**config.mk**
```make
export PLATFORM = ihp-sg13g2
export DESIGN_NAME = fp_exception_ctrl
export DESIGN_NICKNAME = d
export VERILOG_FILES = /design/src/rtl/fp_exception_ctrl_pkg.sv /design/src/rtl/fp_exception_ctrl_prio.sv /design/src/rtl/fp_exception_ctrl.sv
export SDC_FILE = /design/constraint.sdc
export NUM_CORES = 1
export LEC_CHECK = 0
export BUFFER_PORTS_ARGS = -buffer_cell sg13g2_buf_2
export CORE_ASPECT_RATIO = 0.7
export CORE_UTILIZATION = 29
export CTS_BUF_LIST = sg13g2_buf_4
export DETAILED_ROUTE_END_ITERATION = 16
export REMOVE_ABC_BUFFERS = 1
export SYNTH_ARGS = -nofsm -noshare
export SYNTH_HDL_FRONTEND = slang
export SYNTH_SLANG_ARGS = --single-unit
```
**constraint.sdc**
```tcl
create_clock -name clk -period 2.4 [get_ports clk]
set_clock_uncertainty 0.2 [all_clocks]
set_input_delay 0.24 -clock clk [delete_from_list [all_inputs] [get_ports clk]]
set_output_delay 0.24 -clock clk [all_outputs]
set_load 0.05 [all_outputs]
```
**src/rtl/fp_exception_ctrl_pkg.sv**
```systemverilog
// Shared definitions for the floating-point exception controller:
// exception source indices, default source count and the request FSM encoding.
package fp_exception_ctrl_pkg;

  localparam int N_SRC_DEFAULT = 6;

  localparam int SRC_SNAN      = 0;
  localparam int SRC_DIV_ZERO  = 1;
  localparam int SRC_OVERFLOW  = 2;
  localparam int SRC_UNDERFLOW = 3;
  localparam int SRC_INEXACT   = 4;
  localparam int SRC_QNAN      = 5;

  typedef enum logic [1:0] {
    ST_IDLE = 2'd0,
    ST_REQ  = 2'd1,
    ST_GAP  = 2'd2
  } state_e;

endpackage

```
**src/rtl/fp_exception_ctrl_prio.sv**
```systemverilog
// Fixed-priority encoder: reports whether any request is set and the index
// of the lowest set bit.
module fp_exc_prio_enc
  import fp_exception_ctrl_pkg::*;
#(
  parameter int N_SRC = N_SRC_DEFAULT,
  parameter int ID_W  = 3
) (
  input  logic [N_SRC-1:0] req,
  output logic             any,
  output logic [ID_W-1:0]  idx
);

  always_comb begin
    // NOTE: every output gets a default before the loop, so no path leaves it unassigned and no latch is inferred.
    any = |req;
    idx = '0;
    // Scan downwards so the lowest set index is the last one written.
    for (int i = N_SRC - 1; i >= 0; i--) begin
      if (req[i]) idx = ID_W'(i);
    end
  end

endmodule

```
**src/rtl/fp_exception_ctrl.sv**
```systemverilog
// Floating-point exception controller: sticky status, overrun and saturating
// occurrence counters per source, with a masked, fixed-priority interrupt request.
module fp_exception_ctrl
  import fp_exception_ctrl_pkg::*;
#(
  parameter int               N_SRC    = N_SRC_DEFAULT,
  parameter int               CNT_W    = 8,
  parameter logic [N_SRC-1:0] MASK_RST = '0,
  localparam int              ID_W     = ($clog2(N_SRC) > 1) ? $clog2(N_SRC) : 1
) (
  input  logic             clk,
  input  logic             interrupt_reset,
  input  logic             flag_valid,
  input  logic [N_SRC-1:0] flag_in,
  input  logic             mask_we,
  input  logic [N_SRC-1:0] mask_wdata,
  input  logic             clr_we,
  input  logic [N_SRC-1:0] clr_wdata,
  input  logic             irq_ack,
  input  logic [ID_W-1:0]  cnt_sel,
  output logic             irq,
  output logic [ID_W-1:0]  irq_id,
  output logic [N_SRC-1:0] status,
  output logic [N_SRC-1:0] mask,
  output logic [N_SRC-1:0] overrun,
  output logic [CNT_W-1:0] cnt_out
);

  localparam logic [CNT_W-1:0] CNT_MAX = '1;

  state_e             state_q, state_d;
  logic [ID_W-1:0]    irq_id_q, irq_id_d;
  logic [N_SRC-1:0]   status_q, status_d;
  logic [N_SRC-1:0]   overrun_q, overrun_d;
  logic [N_SRC-1:0]   mask_q, mask_d;
  logic [CNT_W-1:0]   cnt_q [N_SRC];
  logic [CNT_W-1:0]   cnt_d [N_SRC];

  logic [N_SRC-1:0]   set_vec, ack_vec, wclr_vec, clr_vec, pending;
  logic               pend_any;
  logic [ID_W-1:0]    pend_idx;

  // Sticky state update: a new flag always wins over a clear of the same bit.
  always_comb begin
    set_vec  = flag_valid ? flag_in : '0;
    wclr_vec = clr_we ? clr_wdata : '0;
    ack_vec  = '0;
    if (state_q == ST_REQ && irq_ack) ack_vec[irq_id_q] = 1'b1;
    clr_vec   = ack_vec | wclr_vec;
    status_d  = (status_q & ~clr_vec) | set_vec;
    overrun_d = (overrun_q & ~clr_vec) | (set_vec & status_q);
    mask_d    = mask_we ? mask_wdata : mask_q;
    for (int i = 0; i < N_SRC; i++) begin
      // NOTE: blocking assignments here are evaluated in order, so the increment sees the already-cleared value.
      cnt_d[i] = wclr_vec[i] ? '0 : cnt_q[i];
      if (set_vec[i] && cnt_d[i] != CNT_MAX) cnt_d[i] = cnt_d[i] + 1'b1;
    end
  end

  assign pending = status_q & ~mask_q;

  fp_exc_prio_enc #(
    .N_SRC (N_SRC),
    .ID_W  (ID_W)
  ) u_prio (
    .req (pending),
    .any (pend_any),
    .idx (pend_idx)
  );

  // GAP holds irq low for its one cycle and then arbitrates like IDLE, so a
  // source still pending is re-requested without a second idle cycle.
  always_comb begin
    state_d  = state_q;
    irq_id_d = irq_id_q;
    unique case (state_q)
      ST_IDLE, ST_GAP: begin
        if (pend_any) begin
          state_d  = ST_REQ;
          irq_id_d = pend_idx;
        end else begin
          state_d  = ST_IDLE;
        end
      end
      ST_REQ: begin
        if (irq_ack || !status_d[irq_id_q] || mask_d[irq_id_q]) state_d = ST_GAP;
      end
      default: state_d = ST_IDLE;
    endcase
  end

  always_ff @(posedge clk) begin
    if (interrupt_reset) begin
      state_q   <= ST_IDLE;
      irq_id_q  <= '0;
      status_q  <= '0;
      overrun_q <= '0;
      mask_q    <= MASK_RST;
      // NOTE: the counters are ordinary flops, not a RAM, so they are cleared by reset like the rest of the state.
      cnt_q     <= '{default: '0};
    end else begin
      state_q   <= state_d;
      irq_id_q  <= irq_id_d;
      status_q  <= status_d;
      overrun_q <= overrun_d;
      mask_q    <= mask_d;
      cnt_q     <= cnt_d;
    end
  end

  always_comb begin
    cnt_out = '0;
    if (int'(cnt_sel) < N_SRC) cnt_out = cnt_q[cnt_sel];
  end

  assign irq     = (state_q == ST_REQ);
  assign irq_id  = irq_id_q;
  assign status  = status_q;
  assign mask    = mask_q;
  assign overrun = overrun_q;

endmodule

```
**ihp-sg13g2_excerpts/config.mk**
```make
# Some lines of ihp-sg13g2/config.mk
# A value set with ?= is a default, which the design's own settings replace.
export DONT_USE_CELLS += \
sg13g2_lgcp_1 \
sg13g2_sighold \
sg13g2_slgcp_1 \
sg13g2_dfrbp_2
export CORE_MARGIN ?= 17.5
export PLACE_DENSITY ?= 0.65
export MIN_ROUTING_LAYER    ?= Metal2
export MAX_ROUTING_LAYER    ?= Metal5
```
**ihp-sg13g2_excerpts/tech.lef**
```lef
# Some lines of ihp-sg13g2/lef/sg13g2_tech.lef
LAYER Metal2
  TYPE ROUTING ;
  DIRECTION VERTICAL ;
  PITCH 0.48 ;
  WIDTH 0.20 ;
END Metal2
LAYER Metal3
  TYPE ROUTING ;
  DIRECTION HORIZONTAL ;
  PITCH 0.42 ;
  WIDTH 0.20 ;
END Metal3
LAYER Metal4
  TYPE ROUTING ;
  DIRECTION VERTICAL ;
  PITCH 0.48 ;
  WIDTH 0.20 ;
END Metal4
LAYER Metal5
  TYPE ROUTING ;
  DIRECTION HORIZONTAL ;
  PITCH 0.42 ;
  WIDTH 0.20 ;
END Metal5
# Some lines of ihp-sg13g2/lef/sg13g2_stdcell.lef
SITE CoreSite
  CLASS CORE ;
  SIZE 0.48 BY 3.78 ;
END CoreSite
```
**ihp-sg13g2_excerpts/setRC.tcl**
```tcl
# Some lines of ihp-sg13g2/setRC.tcl
# kohm/um and pF/um, for estimates until the routed wires are extracted.
set_layer_rc -layer Metal2 -resistance 2.53519E-03 -capacitance 1.69121E-04
set_layer_rc -layer Metal3 -resistance 1.54329E-03 -capacitance 1.82832E-04
set_layer_rc -layer Metal4 -resistance 6.31424E-04 -capacitance 1.66454E-04
set_layer_rc -layer Metal5 -resistance 6.84051E-04 -capacitance 8.57431E-05
set_wire_rc -signal -resistance 2.07259E-03 -capacitance 1.73072E-04
set_wire_rc -clock -resistance 2.48603E-03 -capacitance 1.44812E-04
```
**ihp-sg13g2_excerpts/cells.lib**
```liberty
/* Excerpt of the cell library that the flow read, with its values unchanged. It holds, for a
   selection of cell families, the type with the most instances after synthesis of run 1. Some cells
   of the worst setup path after synthesis of run 1 are included. Some of that path's arcs have
   their delay table, with only the index points near the path's slews and loads. Where several
   tables fit an arc's edges, the slowest sets its delay; tables that set no delay on this path are
   left out. Everything else is left out. */
/* ihp-sg13g2/lib/sg13g2_stdcell_typ_1p20V_25C.lib */
library (sg13g2_stdcell_typ_1p20V_25C) {
  delay_model : table_lookup;
  capacitive_load_unit (1,pf);
  leakage_power_unit : "1pW";
  time_unit : "1ns";
  voltage_unit : "1V";
  nom_temperature : 25;
  nom_voltage : 1.2;
  operating_conditions (sg13g2_stdcell_typ_1p20V_25C) {
    process : 1;
    temperature : 25;
    voltage : 1.2;
  }
  lu_table_template (TIMING_DELAY_7x7ds1) {
    variable_1 : input_net_transition;
    variable_2 : total_output_net_capacitance;
  }
  cell (sg13g2_a21oi_1) {
    area : 9.072;
    cell_leakage_power : 114.477;
    pin (Y) {
      direction : "output";
      function : "!((A1*A2)+B1)";
    }
    pin (A1) {
      direction : "input";
      capacitance : 0.00301392;
    }
    pin (A2) {
      direction : "input";
      capacitance : 0.00304949;
    }
    pin (B1) {
      direction : "input";
      capacitance : 0.00287829;
    }
  }
  cell (sg13g2_buf_1) {
    area : 7.2576;
    pin (X) {
      direction : "output";
      function : "A";
      timing () {
        related_pin : "A";
        timing_sense : positive_unate;
        timing_type : combinational;
        cell_rise (TIMING_DELAY_7x7ds1) {
          index_1 ("0.0186, 0.0966, 0.174");
          index_2 ("0.001, 0.0234, 0.039, 0.0648");
          values ( \
            "0.0497009, 0.115315, 0.158891, 0.230819", \
            "0.0829743, 0.149228, 0.192875, 0.26469", \
            "0.103788, 0.170779, 0.214343, 0.286279" \
          );
        }
      }
    }
    pin (A) {
      direction : "input";
      capacitance : 0.00226339;
    }
  }
  cell (sg13g2_buf_2) {
    area : 9.072;
    pin (X) {
      direction : "output";
      function : "A";
      timing () {
        related_pin : "A";
        timing_sense : positive_unate;
        timing_type : combinational;
        cell_rise (TIMING_DELAY_7x7ds1) {
          index_1 ("0.0966, 0.174, 0.3294");
          index_2 ("0.001, 0.0468, 0.078");
          values ( \
            "0.0935084, 0.164723, 0.20844", \
            "0.117733, 0.190429, 0.234213", \
            "0.152792, 0.229717, 0.272788" \
          );
        }
      }
    }
    pin (A) {
      direction : "input";
      capacitance : 0.00261926;
    }
  }
  cell (sg13g2_dfrbpq_1) {
    area : 48.9888;
    cell_leakage_power : 510.516;
    pin (Q) {
      direction : "output";
      function : "IQ";
    }
    pin (CLK) {
      direction : "input";
      capacitance : 0.00276968;
    }
    pin (D) {
      direction : "input";
      capacitance : 0.00141962;
    }
    pin (RESET_B) {
      direction : "input";
      capacitance : 0.00508666;
    }
    ff (IQ,IQN) {
      clear : "RESET_B'";
      clocked_on : "CLK";
      next_state : "D";
    }
  }
  cell (sg13g2_mux2_1) {
    area : 18.144;
    pin (X) {
      direction : "output";
      function : "(!S*A0)+(S*A1)";
      timing () {
        related_pin : "S";
        timing_sense : negative_unate;
        timing_type : combinational;
        when : "(A0 * !A1)";
        cell_fall (TIMING_DELAY_7x7ds1) {
          index_1 ("0.0186, 0.0966, 0.174");
          index_2 ("0.001, 0.0234");
          values ( \
            "0.138607, 0.204684", \
            "0.171992, 0.237997", \
            "0.193266, 0.259153" \
          );
        }
      }
    }
    pin (A0) {
      direction : "input";
      capacitance : 0.00278055;
    }
    pin (A1) {
      direction : "input";
      capacitance : 0.00288461;
    }
    pin (S) {
      direction : "input";
      capacitance : 0.00505031;
    }
  }
  cell (sg13g2_nor2_1) {
    area : 7.2576;
    cell_leakage_power : 82.9235;
    pin (Y) {
      direction : "output";
      function : "!(A+B)";
    }
    pin (A) {
      direction : "input";
      capacitance : 0.00304068;
    }
    pin (B) {
      direction : "input";
      capacitance : 0.00291906;
    }
  }
  cell (sg13g2_o21ai_1) {
    area : 9.072;
    pin (Y) {
      direction : "output";
      function : "!((A1+A2)*B1)";
      timing () {
        related_pin : "A2";
        timing_sense : negative_unate;
        timing_type : combinational;
        cell_rise (TIMING_DELAY_7x7ds1) {
          index_1 ("0.0186, 0.0966");
          index_2 ("0.039, 0.0648, 0.108");
          values ( \
            "0.323736, 0.501108, 0.797254", \
            "0.359716, 0.537206, 0.834034" \
          );
        }
      }
    }
    pin (A1) {
      direction : "input";
      capacitance : 0.00337155;
    }
    pin (A2) {
      direction : "input";
      capacitance : 0.0033406;
    }
    pin (B1) {
      direction : "input";
      capacitance : 0.00320963;
    }
  }
}
```
[Yosys cells after proc, flatten, opt, wreduce, memory -nomap -nowiden]
Cells that the tools add are included.
Cells by class
  add/subtract/negate cells: 6
  $mul: 0
  divide/modulo/power cells: 0
  order comparisons: 4
  eq/ne operators: 9
  shift operators: 0
  mux-type cells: 35
  bitwise logic cells: 10
  reduce and logical (&&, ||, !) cells: 15
Operators with widths (number)
  $mux 8: 15
  $add 8x1->8 const B: 6
  $ne 8x8->1 const B: 6
  $and 6x6->6: 4
  $bmux 8 s3: 1
  $mux 6: 4
  $mux 3: 6
  $or 6x6->6: 3
  $not 6->6: 2
  $logic_and 1x1->1: 8
  $bmux 1 s3: 2
  $reduce_or 6->1: 1
  $ge 4x4->1 const B: 1
  $lt 3x4->1 const B: 1
  $mux 1: 4
  $not 3->4: 1
  $pmux 2 s2: 1
  $demux 1 s3: 1
  $ge 3x1->1 const B: 1
  $lt 3x3->1 const B: 1
  $eq 2x1->1 const B: 1
  $eq 2x2->1 const B: 1
  $logic_not 2->1: 1
  $logic_or 1x1->1: 2
  other kinds (5): 5
Word-level totals
  flip-flop bits (word level): 71
  latch bits: 0
  memory bits (writable): 0
  memory bits (read-only): 0
  output and inout bits: 30
  logic and storage cells: 90
  memories: 0

[Depth between registers and ports, before layout]
Gate-level depths: netlist of run 1.
  depth in word-level cells: 16
  depth in mapped cells: 7
  depth with buffers taken out: 5

[By module]
A second synthesis of run 1 with hierarchy kept.
Unflattened totals
  cells, all modules: 497
  area total of the unflattened synthesis: 7870.5 um^2
By module, submodules not included
  fp_exception_ctrl: instances 1, cells each 487, area an instance 7772.5 um^2
  fp_exc_prio_enc: instances 1, cells each 10, area an instance 98.0 um^2

[Worst setup path after synthesis of run 1]
No wires, ideal clock.
  path kind: input to output
  start: input port cnt_sel[0]
  end: output port cnt_out[7]
  arrival: 1.177 ns
  path slack: 0.783 ns
  stages: 4
  cell sequence: buf_1 > buf_2 > mux2_1 > o21ai_1
Between the ends
  cells in the longest elaborated chain, start to end: 5
  elaborated cells between the ends (all ways): 6
  those cells by class: order compare: 1; mux: 4; bitwise: 1
RTL lines
  start: declaration: line fp_exception_ctrl.sv:20  | input logic [ID_W-1:0] cnt_sel,
  $not 3->4 (implied by the code): line fp_exception_ctrl.sv:113  | if (int'(cnt_sel) < N_SRC) cnt_out = cnt_q[cnt_sel];
  $bmux 8 s3: line fp_exception_ctrl.sv:113
  $mux 8 (implied by the code) (2 in a row): line fp_exception_ctrl.sv:113
  $mux 8 (*): line fp_exception_ctrl.sv:113
  end: declaration: line fp_exception_ctrl.sv:26  | output logic [CNT_W-1:0] cnt_out
Mark *: on every way between the ends. The rest lies on a longest branch, timed or not. The select of a mux whose other input is x is not followed.

[Worst setup path in the final report of run 1]
Ends and elaborated chain as after synthesis.

[Use of the excerpt's cells after synthesis of run 1]
Cells by type
  dfrbpq_1: number 71, area 3478.2 um^2
  nor2_1: number 58, area 420.9 um^2
  a21oi_1: number 46, area 417.3 um^2
  buf_1: number 21, area 152.4 um^2
  o21ai_1: number 19, area 172.4 um^2
  buf_2: number 10, area 90.7 um^2
  mux2_1: number 9, area 163.3 um^2
  other types (30): number 261, area 2839.2 um^2
  all cells: number 495, area 7734.5 um^2

[Cell delays on the worst setup path before layout of run 1]
No wires, ideal clock.
Launch
  path kind: input to output
  input arrival: 0.2400 ns
Arc by arc
  buf_1: arc A to X, edges rise to rise, slew at the input 0.0000 ns, load 0.0344 pF, cell delay 0.1381 ns, arrival at the output 0.3781 ns
  buf_2: arc A to X, edges rise to rise, slew at the input 0.1481 ns, load 0.0615 pF, cell delay 0.2025 ns, arrival at the output 0.5806 ns
  mux2_1: arc S to X, edges rise to fall, slew at the input 0.1346 ns, load 0.0032 pF, cell delay 0.1888 ns, arrival at the output 0.7693 ns
  o21ai_1: arc A2 to Y, edges fall to rise, slew at the input 0.0360 ns, load 0.0500 pF, cell delay 0.4074 ns, arrival at the output 1.1767 ns
End of the path
  arrival: 1.1767 ns
  data required time: 1.9600 ns
  path slack: 0.7833 ns

==> results of run 1 <==
==> worst max-delay path, cell delays in order <==
cell      delay, ns
buf_2          0.08
buf_1          0.28
mux4_1         0.33
nand2b_1       0.06
o21ai_1        0.06
buf_2          0.15
==> cells by family after synthesis <==
family,Yosys count,synth area share
other,1,0.0009383
and+or+nand+nor,254,0.2972
xor gates and xnor gates,21,0.03941
muxes,18,0.06545
buffers and inverters,51,0.04903
AOI/OAI and AO/OA,79,0.09825
DFF,71,0.4497
==> sequential cells by signal, indices dropped and copies added, names as in the netlist <==
name	flops
irq_id	3
state_q	2
status	6
cnt_q	48
overrun	6
mask	6
==> synth_stat cells, types with 3 or more instances <==
| cell | instances |
|---|---|
| nand2_1 | 39 |
| nor2b_1 | 23 |
| nand3b_1 | 9 |
| nor4_1 | 6 |
| a21oi_1 | 46 |
| xor2_1 | 8 |
| xnor2_1 | 13 |
| dfrbpq_1 | 71 |
| and3_1 | 3 |
| nand2_2 | 3 |
| buf_2 | 10 |
| nand3_1 | 25 |
| mux4_1 | 9 |
| buf_1 | 21 |
| and4_1 | 6 |
| nor2_1 | 58 |
| nand4_1 | 14 |
| nand2b_1 | 23 |
| nor3_1 | 18 |
| inv_1 | 18 |
| and2_1 | 15 |
| a22oi_1 | 8 |
| or2_1 | 4 |
| a221oi_1 | 4 |
| o21ai_1 | 19 |
| mux2_1 | 9 |
==> per-layer routing <==
layer | up-vias | track usage
Metal5 | - | 0
Metal4 | 6 | 0
Metal3 | 36 | 0.1113
Metal2 | 1675 | 0.1178
Metal1 | 1984 | -
==> power by group <==
group | internal (mW) | switching (mW)
sequential | 1.64 | 0.0284
clock | 0.269 | 0.295
combinational | 0.110 | 0.166
==> repair_timing <==
item	in CTS	in global routing
hold buffers	6	0
setup buffers	0	0
endpoints found under the hold margin	10	0
==> area by class of cell <==
type	instances	area (um2)	share of cell area
multi-input cells	372	3870	0.4295
flip-flops and latches	71	3478	0.3860
repair buffers	82	753.0	0.08357
tie cells	71	515.3	0.05719
clock buffers	17	246.8	0.02739
inverters	18	97.98	0.01087
clock inverters	9	48.99	0.005437
==> worst paths after layout <==
check | from | endpoint | slack [ns] | depth (start not counted)
worst max-delay path | cnt_sel[0] | cnt_out[7] | 0.75 | 6
worst min-delay path | mask_wdata[1] | mask[1] | 0.03 | 3
worst max register to register | state_q[0] | state_q[0] | 0.91 | 5
worst min register to register | cnt_q[31] | cnt_q[31] | 0.11 | 2
==> through the flow <==
stage                       util  hold WS, ns  instance area, um2  setup slack, ns
after global routing      0.3495     0.007122                9010           0.6893
after detailed placement  0.3342      0.09790                8617           0.7612
after floorplan                -      0.07595                7962           0.9320
after global placement    0.3342      0.09506                8617           0.7629
final                     0.3495      0.02716                9010           0.7533
after CTS                 0.3495      0.01626                9010           0.7594
==> metrics.md, run 1 <==
| Metric | Value |
|---|---|
| DIE AREA | `39510 um2` |
| Num CTS Buffers | `17` |
| Seq/Total Area, Yosys | `0.4497` |
| Layout cell share with drive strength beyond 1 | `0.1313` |
| Final Power | `2.508 mW` |
| CTS Sinks | `71` |
| Finished Layout Cells | `640` |
| Hold Crit Class | `in -> reg` |
| Largest net degree at the start of global routing | `17` |
| Main synth FF type | `dfrbpq_1` |
| Total gr overflow | `0` |
| Die Y | `~170 um` |
| CP Capture Type | `output pin` |
| GRT Total Usage | `0.05730` |
| Outcome | `finished with violations` |
| Most frequent cells in the layout | `dfrbpq_1, tiehi, nor2_1` |
| Initial antenna violation count | `0` |
| Via count | `~3700` |
| Final worst path period need | `about 1.6 ns` |
| Worst-path clk slew | `0.05 ns` |
| Post-synthesis cell count | `495` |
| Clock buffer depth | `2` |
| First-pass GRT wire length | `25.49 mm` |
| Area delta synth->final | `16.49%` |
| Largest area contributor in the netlist | `dfrbpq_1` |
| Max_cap viols | `0` |
| GP Congestion | `0.5110` |
| Boundary pin count | `57` |
| CP Launch Type | `input port` |
| Ys Warns | `1` |
| Final setup vio count | `0` |
| Clock Latency Late Sink | `0.30 ns` |
| Root buffer cell | `buf_4` |
| Initial core utilization | `0.3000` |
| Highest metal used | `Metal5` |
| Failing checks | `fanout limit` |
| Metal4 Wirelength | `211 um` |
| Htree depth | `4` |
| Worst setup path class | `in -> out` |
| Power Dens Cells | `278.4 nW/um2` |
| Tapcell count | `0` |
| DP HPWL | `13.43 mm` |
| First DRT Iteration DRCs | `205` |
| Routed vias/inst | `5.783` |
| 1st-pass router iterations | `4` |
| Post-DRT Antenna Nets | `0` |
| DRC viols | `0` |
| Core area | `25780 um2` |
| Synth top area share | `0.4497` |
| Ant. Diodes | `0` |
| Number of distinct library cells after synthesis | `37` |
| CP max FO | `7` |
| Metal2 WL | `7.778 mm` |
| Filler cells | `1705` |
| Setup_tns | `0 ns` |
| #FFs+latches synth | `approximately 70` |
| CTS tree | `built` |
| Max-slew violation count | `0` |
| Final Cycle Share | `0.6861` |
| Syn Std Cell Area | `7735 um2` |
| Hold Vio Cnt, Final | `0` |
| DR WL/cell | `26.12 um` |
| Num rows | `35` |
| Pleak | `1075 nW` |
| Max-fanout violation count | `1` |
| Peak supply drop | `0.003320 V` |
| I/O Buffers | `56` |
| Synth area leaders | `dfrbpq_1, nor2_1, a21oi_1` |
| Critical path data required time | `1.96 ns` |
| RSZ-0062 raised after global routing | `false` |
| Vias in the first global route | `between 3000 and 4000` |
| Metal3 wire length | `around 8.7 mm` |
| Syn Area/Cell | `15.63 um2` |
| Slew at the pin with the worst max-slew slack | `0.3743 ns` |
| CTS-repair resized insts | `0` |
| Nets | `660` |
| Top achievable clock speed | `just over 600 MHz` |
| Data arrival, critical path | `1.21 ns` |
| Die width | `between 200 and 250 um` |
| Wirelength, routed | `16.72 mm` |
| Inst Count DP | `about 600` |
| Relative slew slack | `0.8507` |
No activity file was read; power rests on OpenSTA's default activity.
==> run 2: changes to the inputs <==
==> constraint.sdc (replaced) <==
create_clock -name clk -period 1.4 [get_ports clk]
set_clock_uncertainty 0.2 [all_clocks]
set_input_delay 0.14 -clock clk [delete_from_list [all_inputs] [get_ports clk]]
set_output_delay 0.14 -clock clk [all_outputs]
set_load 0.05 [all_outputs]
==> metrics.md, run 2 (synthesized netlist as in run 1, its figures left out) <==
| Metric | Value |
|---|---|
| Vias in the first global route | `4136` |
| Ant. Diodes | `0` |
| Most frequent cells in the layout | `tiehi, nor2_1, buf_2, buf_1, a21oi_1` |
| CP Launch Type | `flop` |
| Die width | `230.2 um` |
| Peak supply drop | `approximately 0.015 V` |
| Largest net degree at the start of global routing | `17` |
| Wirelength, routed | `17.48 mm` |
| Max-fanout violation count | `1` |
| RSZ-0062 raised after global routing | `true` |
| Data arrival, critical path | `1.04 ns` |
| GP Congestion | `0.5111` |
| Num CTS Buffers | `17` |
| CTS Sinks | `71` |
| Post-DRT Antenna Nets | `0` |
| Via count | `3971` |
| Setup_tns | `0 ns` |
| Area delta synth->final | `27.02%` |
| Failing checks | `fanout limit` |
| Inst Count DP | `approximately 640` |
| Hold Vio Cnt, Final | `0` |
| Hold Crit Class | `in -> reg` |
| Die Y | `171.6 um` |
| Total gr overflow | `0` |
| Final setup vio count | `0` |
| Final Cycle Share | `0.9888` |
| Clock buffer depth | `2` |
| Tapcell count | `0` |
| Commonest non-fill, non-tap cell in the layout | `tiehi` |
| Htree depth | `4` |
| Critical path data required time | `1.06 ns` |
| Initial core utilization | `0.3000` |
| Initial antenna violation count | `0` |
| First DRT Iteration DRCs | `between 200 and 250` |
| Post-route cell area | `9825 um2` |
| Nets | `around 730` |
| Pleak | `1039 nW` |
| Boundary pin count | `57` |
| Finished Layout Cells | `706` |
| Routed vias/inst | `5.625` |
| Core area | `25780 um2` |
| Top achievable clock speed | `722.4 MHz` |
| Outcome | `finished with violations` |
| Max-slew violation count | `0` |
| Final Power | `roughly 4.4 mW` |
| I/O Buffers | `56` |
| Clock Latency Late Sink | `between 0.2 and 0.3 ns` |
| DR WL/cell | `24.76 um` |
| Final core occ | `0.3811` |
| Relative slew slack | `0.9139` |
| CP Capture Type | `output pin` |
| CTS tree | `built` |
| Max_cap viols | `0` |
| Worst-path clk slew | `0.04 ns` |
| GRT Total Usage | `0.06012` |
| Worst setup path class | `reg -> out` |
| 1st-pass router iterations | `4` |
| Slew at the pin with the worst max-slew slack | `roughly 0.22 ns` |
| DIE AREA | `just under 40000 um2` |
| DRC viols | `0` |
| Max FFs per register | `48` |
| Layout cell share with drive strength beyond 1 | `0.1870` |
| DP HPWL | `13.77 mm` |
| Num rows | `35` |
| Power Dens Cells | `445.6 nW/um2` |
| First-pass GRT wire length | `~27 mm` |
| Final worst path period need | `1.384 ns` |
| Largest Register | `cnt_q` |
| CP max FO | `2` |
| Root buffer cell | `buf_4` |
| Dpl cell area | `8889 um2` |
-- run 2: worst max-delay path: stages (launching register included) --
cell      delay (ns)
dfrbpq_1        0.19
buf_2           0.08
mux4_1          0.20
nand2b_1        0.07
o21ai_1         0.06
buf_4           0.16
-- run 2: metal layers --
layer	vias up	track usage	wire, um
Metal2	1782	0.1244	7979
Metal5	-	0	89
Metal3	57	0.1161	9040
Metal4	7	0	370
Metal1	2125	-	-
-- run 2: where the power goes --
part           internal [mW]  switching [mW]  total (mW)
combinational          0.234           0.303       0.538
clock                  0.461           0.521       0.984
sequential              2.82          0.0411        2.86
-- run 2: worst paths after layout --
kind	start	to	slack, ns	cells after the start
hold / removal	clr_wdata[2]	overrun[2]	0.004	4
setup reg to reg	cnt_q[22]	cnt_q[18]	0.11	6
setup / recovery	cnt_q[34]	cnt_out[2]	0.02	5
hold reg to reg	overrun[4]	overrun[4]	0.11	2
-- run 2: layout make-up --
cell class / count / area (um2)
Fill cell: 1651 / 15960
Multi-Input combinational cell: 372 / 3877
Sequential cell: 71 / 3534
Timing Repair Buffer: 148 / 1502
Tie cell: 71 / 515.3
Clock buffer: 17 / 246.8
Inverter: 18 / 99.79
Clock inverter: 9 / 48.99
-- run 2: repair_timing --
action | in CTS | in global routing
resized for setup | 17 | 30
endpoints found under the hold margin | 33 | 0
setup buffers | 2 | 22
hold buffers | 21 | 0
endpoints found under the setup margin | 6 | 26
pin swaps | 0 | 7
-- run 2: stage by stage --
step	worst slack, ns	hold slack [ns]
after CTS	0.0006838	0.001985
after floorplan	-0.06804	-0.007283
after detailed placement	0.02305	0.09702
after global routing	-0.06993	0.003398
final	0.01568	0.004323
after global placement	0.02621	0.09650
==> run 3: changes to the inputs <==
--- a/config.mk
+++ b/config.mk
@@ -7,9 +7,10 @@
 export LEC_CHECK = 0
 export BUFFER_PORTS_ARGS = -buffer_cell sg13g2_buf_2
 export CORE_ASPECT_RATIO = 0.7
-export CORE_UTILIZATION = 29
+export CORE_UTILIZATION = 54
 export CTS_BUF_LIST = sg13g2_buf_4
 export DETAILED_ROUTE_END_ITERATION = 16
+export PLACE_DENSITY = 0.79
 export REMOVE_ABC_BUFFERS = 1
 export SYNTH_ARGS = -nofsm -noshare
 export SYNTH_HDL_FRONTEND = slang
==> metrics.md, run 3 (synthesized netlist as in run 1, its figures left out) <==
| Metric | Value |
|---|---|
| CTS Sinks | `71` |
| First-pass GRT wire length | `26.09 mm` |
| Comb pwr share | `0.126` |
| CTS tree | `built` |
| Hold Crit Class | `in -> reg` |
| Total gr overflow | `0` |
| Int Pwr | `3.512 mW` |
| Top achievable clock speed | `720.5 MHz` |
| Root buffer cell | `buf_4` |
| Tapcell count | `0` |
| Outcome | `finished with violations` |
| Cell mode on critical path | `a221oi_1` |
| Largest net degree at the start of global routing | `17` |
| Max-slew violation count | `0` |
| Power Dens Cells | `446.0 nW/um2` |
| Initial core utilization | `0.5521` |
| DP HPWL | `13.09 mm` |
| Metal3 wire length | `between 7 and 8 mm` |
| Worst setup path class | `reg -> reg` |
| Ant. Diodes | `0` |
| CP Capture Type | `flop` |
| Final Power | `approximately 4.4 mW` |
| Crit path buf inv count | `2` |
| Sequential power share | `0.654` |
| First DRT Iteration DRCs | `352` |
| Via count | `4089` |
| CP max FO | `5` |
| Critical path data required time | `1.33 ns` |
| GP Congestion | `0.5390` |
| Num rows | `26` |
| Max FFs per register | `48` |
| Most frequent cells in the layout | `tiehi, nor2_1, buf_1` |
| Pleak | `314.5 nW` |
| Register-to-register setup slack | `0.01 ns` |
| Wirelength, routed | `17.00 mm` |
| WHS | `~0.012 ns` |
| Worst path slowest cell | `a221oi_1` |
| Setup_tns | `0 ns` |
| Die Y | `135.1 um` |
| Metal4 Wirelength | `628 um` |
| Worst-path clk slew | `0.05 ns` |
| CP Launch Type | `flop` |
| Final worst path period need | `around 1.4 ns` |
| Max-fanout violation count | `1` |
| Area delta synth->final | `26.58%` |
| Final Cycle Share | `0.9913` |
| Metal2 WL | `8.734 mm` |
| Vias in the first global route | `4048` |
| Data arrival, critical path | `1.32 ns` |
| I/O Buffers | `56` |
| DR WL/cell | `about 24 um` |
| Max_cap viols | `0` |
| Die width | `178.0 um` |
| Critical path's top delay family | `compound AO/OA/AOI/OAI gates` |
| Slew at the pin with the worst max-slew slack | `0.2382 ns` |
| Finished Layout Cells | `702` |
| Routed vias/inst | `5.825` |
| Initial antenna violation count | `0` |
| NetSw | `0.8551 mW` |
| DRC viols | `0` |
| Clock Latency Late Sink | `0.29 ns` |
| Failing checks | `fanout limit` |
| Relative slew slack | `0.9050` |
| Num CTS Buffers | `17` |
| Critical Path Max Stage Delay | `0.24 ns` |
| DIE AREA | `24060 um2` |
| Boundary pin count | `57` |
| Clock power share | `0.221` |
| Sw frac | `0.1958` |
| RSZ-0062 raised after global routing | `true` |
| Hold Vio Cnt, Final | `0` |
| Core area | `14010 um2` |
| Final setup vio count | `0` |
| Clock buffer depth | `2` |
| Nets | `722` |
| Post-DRT Antenna Nets | `0` |
| Setup WS pre-CTS | `~0.0008 ns` |
| Peak supply drop | `0.01119 V` |
| Critical-path cell list | `nand3b_1 > buf_4 > buf_8 > nand3_1 > a221oi_1 > nor2_1 > a221oi_1` |
| GRT Total Usage | `0.09572` |
| Largest Register | `cnt_q` |
| Commonest non-fill, non-tap cell in the layout | `tiehi` |
| Worst Setup Slack, final | `0.01212 ns` |
| Layout cell share with drive strength beyond 1 | `0.1838` |
| Inst Count DP | `638` |
| 1st-pass router iterations | `4` |
| Htree depth | `4` |
## run 3: power groups by stage
stage	Combinational, mW	Clock, mW	Sequential [mW]
after global placement	0.479	0	2.88
after CTS	0.526	0.976	2.85
after global routing	0.591	1.07	2.86
after detailed placement	0.492	0	2.88
final	0.549	0.963	2.86
after floorplan	0.241	0	2.93
## run 3: worst paths after layout
path | depth (start not counted) | start | endpoint
setup / recovery | 7 | state_q[1] | state_q[0]
hold / removal | 4 | flag_valid | cnt_q[0]
setup reg to reg | 7 | state_q[1] | state_q[0]
hold reg to reg | 2 | overrun[0] | overrun[0]
## run 3: routing by layer
layer	global-route usage	part of all wire	vias to the layer above
Metal1	-	-	2116
Metal5	0	0.0030	-
Metal2	0.2392	0.51	1845
Metal4	0.0005769	0.037	2
Metal3	0.1530	0.45	126
## run 3: layout make-up
class | instances | area [um2]
fillers | 692 | 4220
multi-input cells | 372 | 3877
flip-flops and latches | 71 | 3534
repair buffers | 144 | 1470
tie cells | 71 | 515.3
clock buffers | 17 | 246.8
inverters | 18 | 97.98
clock inverters | 9 | 48.99
## run 3: tightest hold or removal path: cells and delay by family
family,cells,cell delay (ns)
AO/OA/AOI/OAI,1,0.08
buffers and inverters,2,0.19
AND/OR/NAND/NOR,1,0.04
## run 3: timing repair
action / in CTS / in global routing
hold buffers: 19 / 1
resized for setup: 7 / 39
setup buffers: 0 / 19
setup endpoints to repair: 6 / 22
endpoints found under the hold margin: 28 / 1
pin swaps: 1 / 5
## run 3: through the flow
| stage | util | instance area, um2 |
|---|---|---|
| global placement | 0.6331 | 8871 |
| detailed placement | 0.6331 | 8871 |
| finish | 0.6988 | 9791 |
| CTS | 0.6778 | 9497 |
| floorplan | - | 7962 |
| global route | 0.6988 | 9791 |
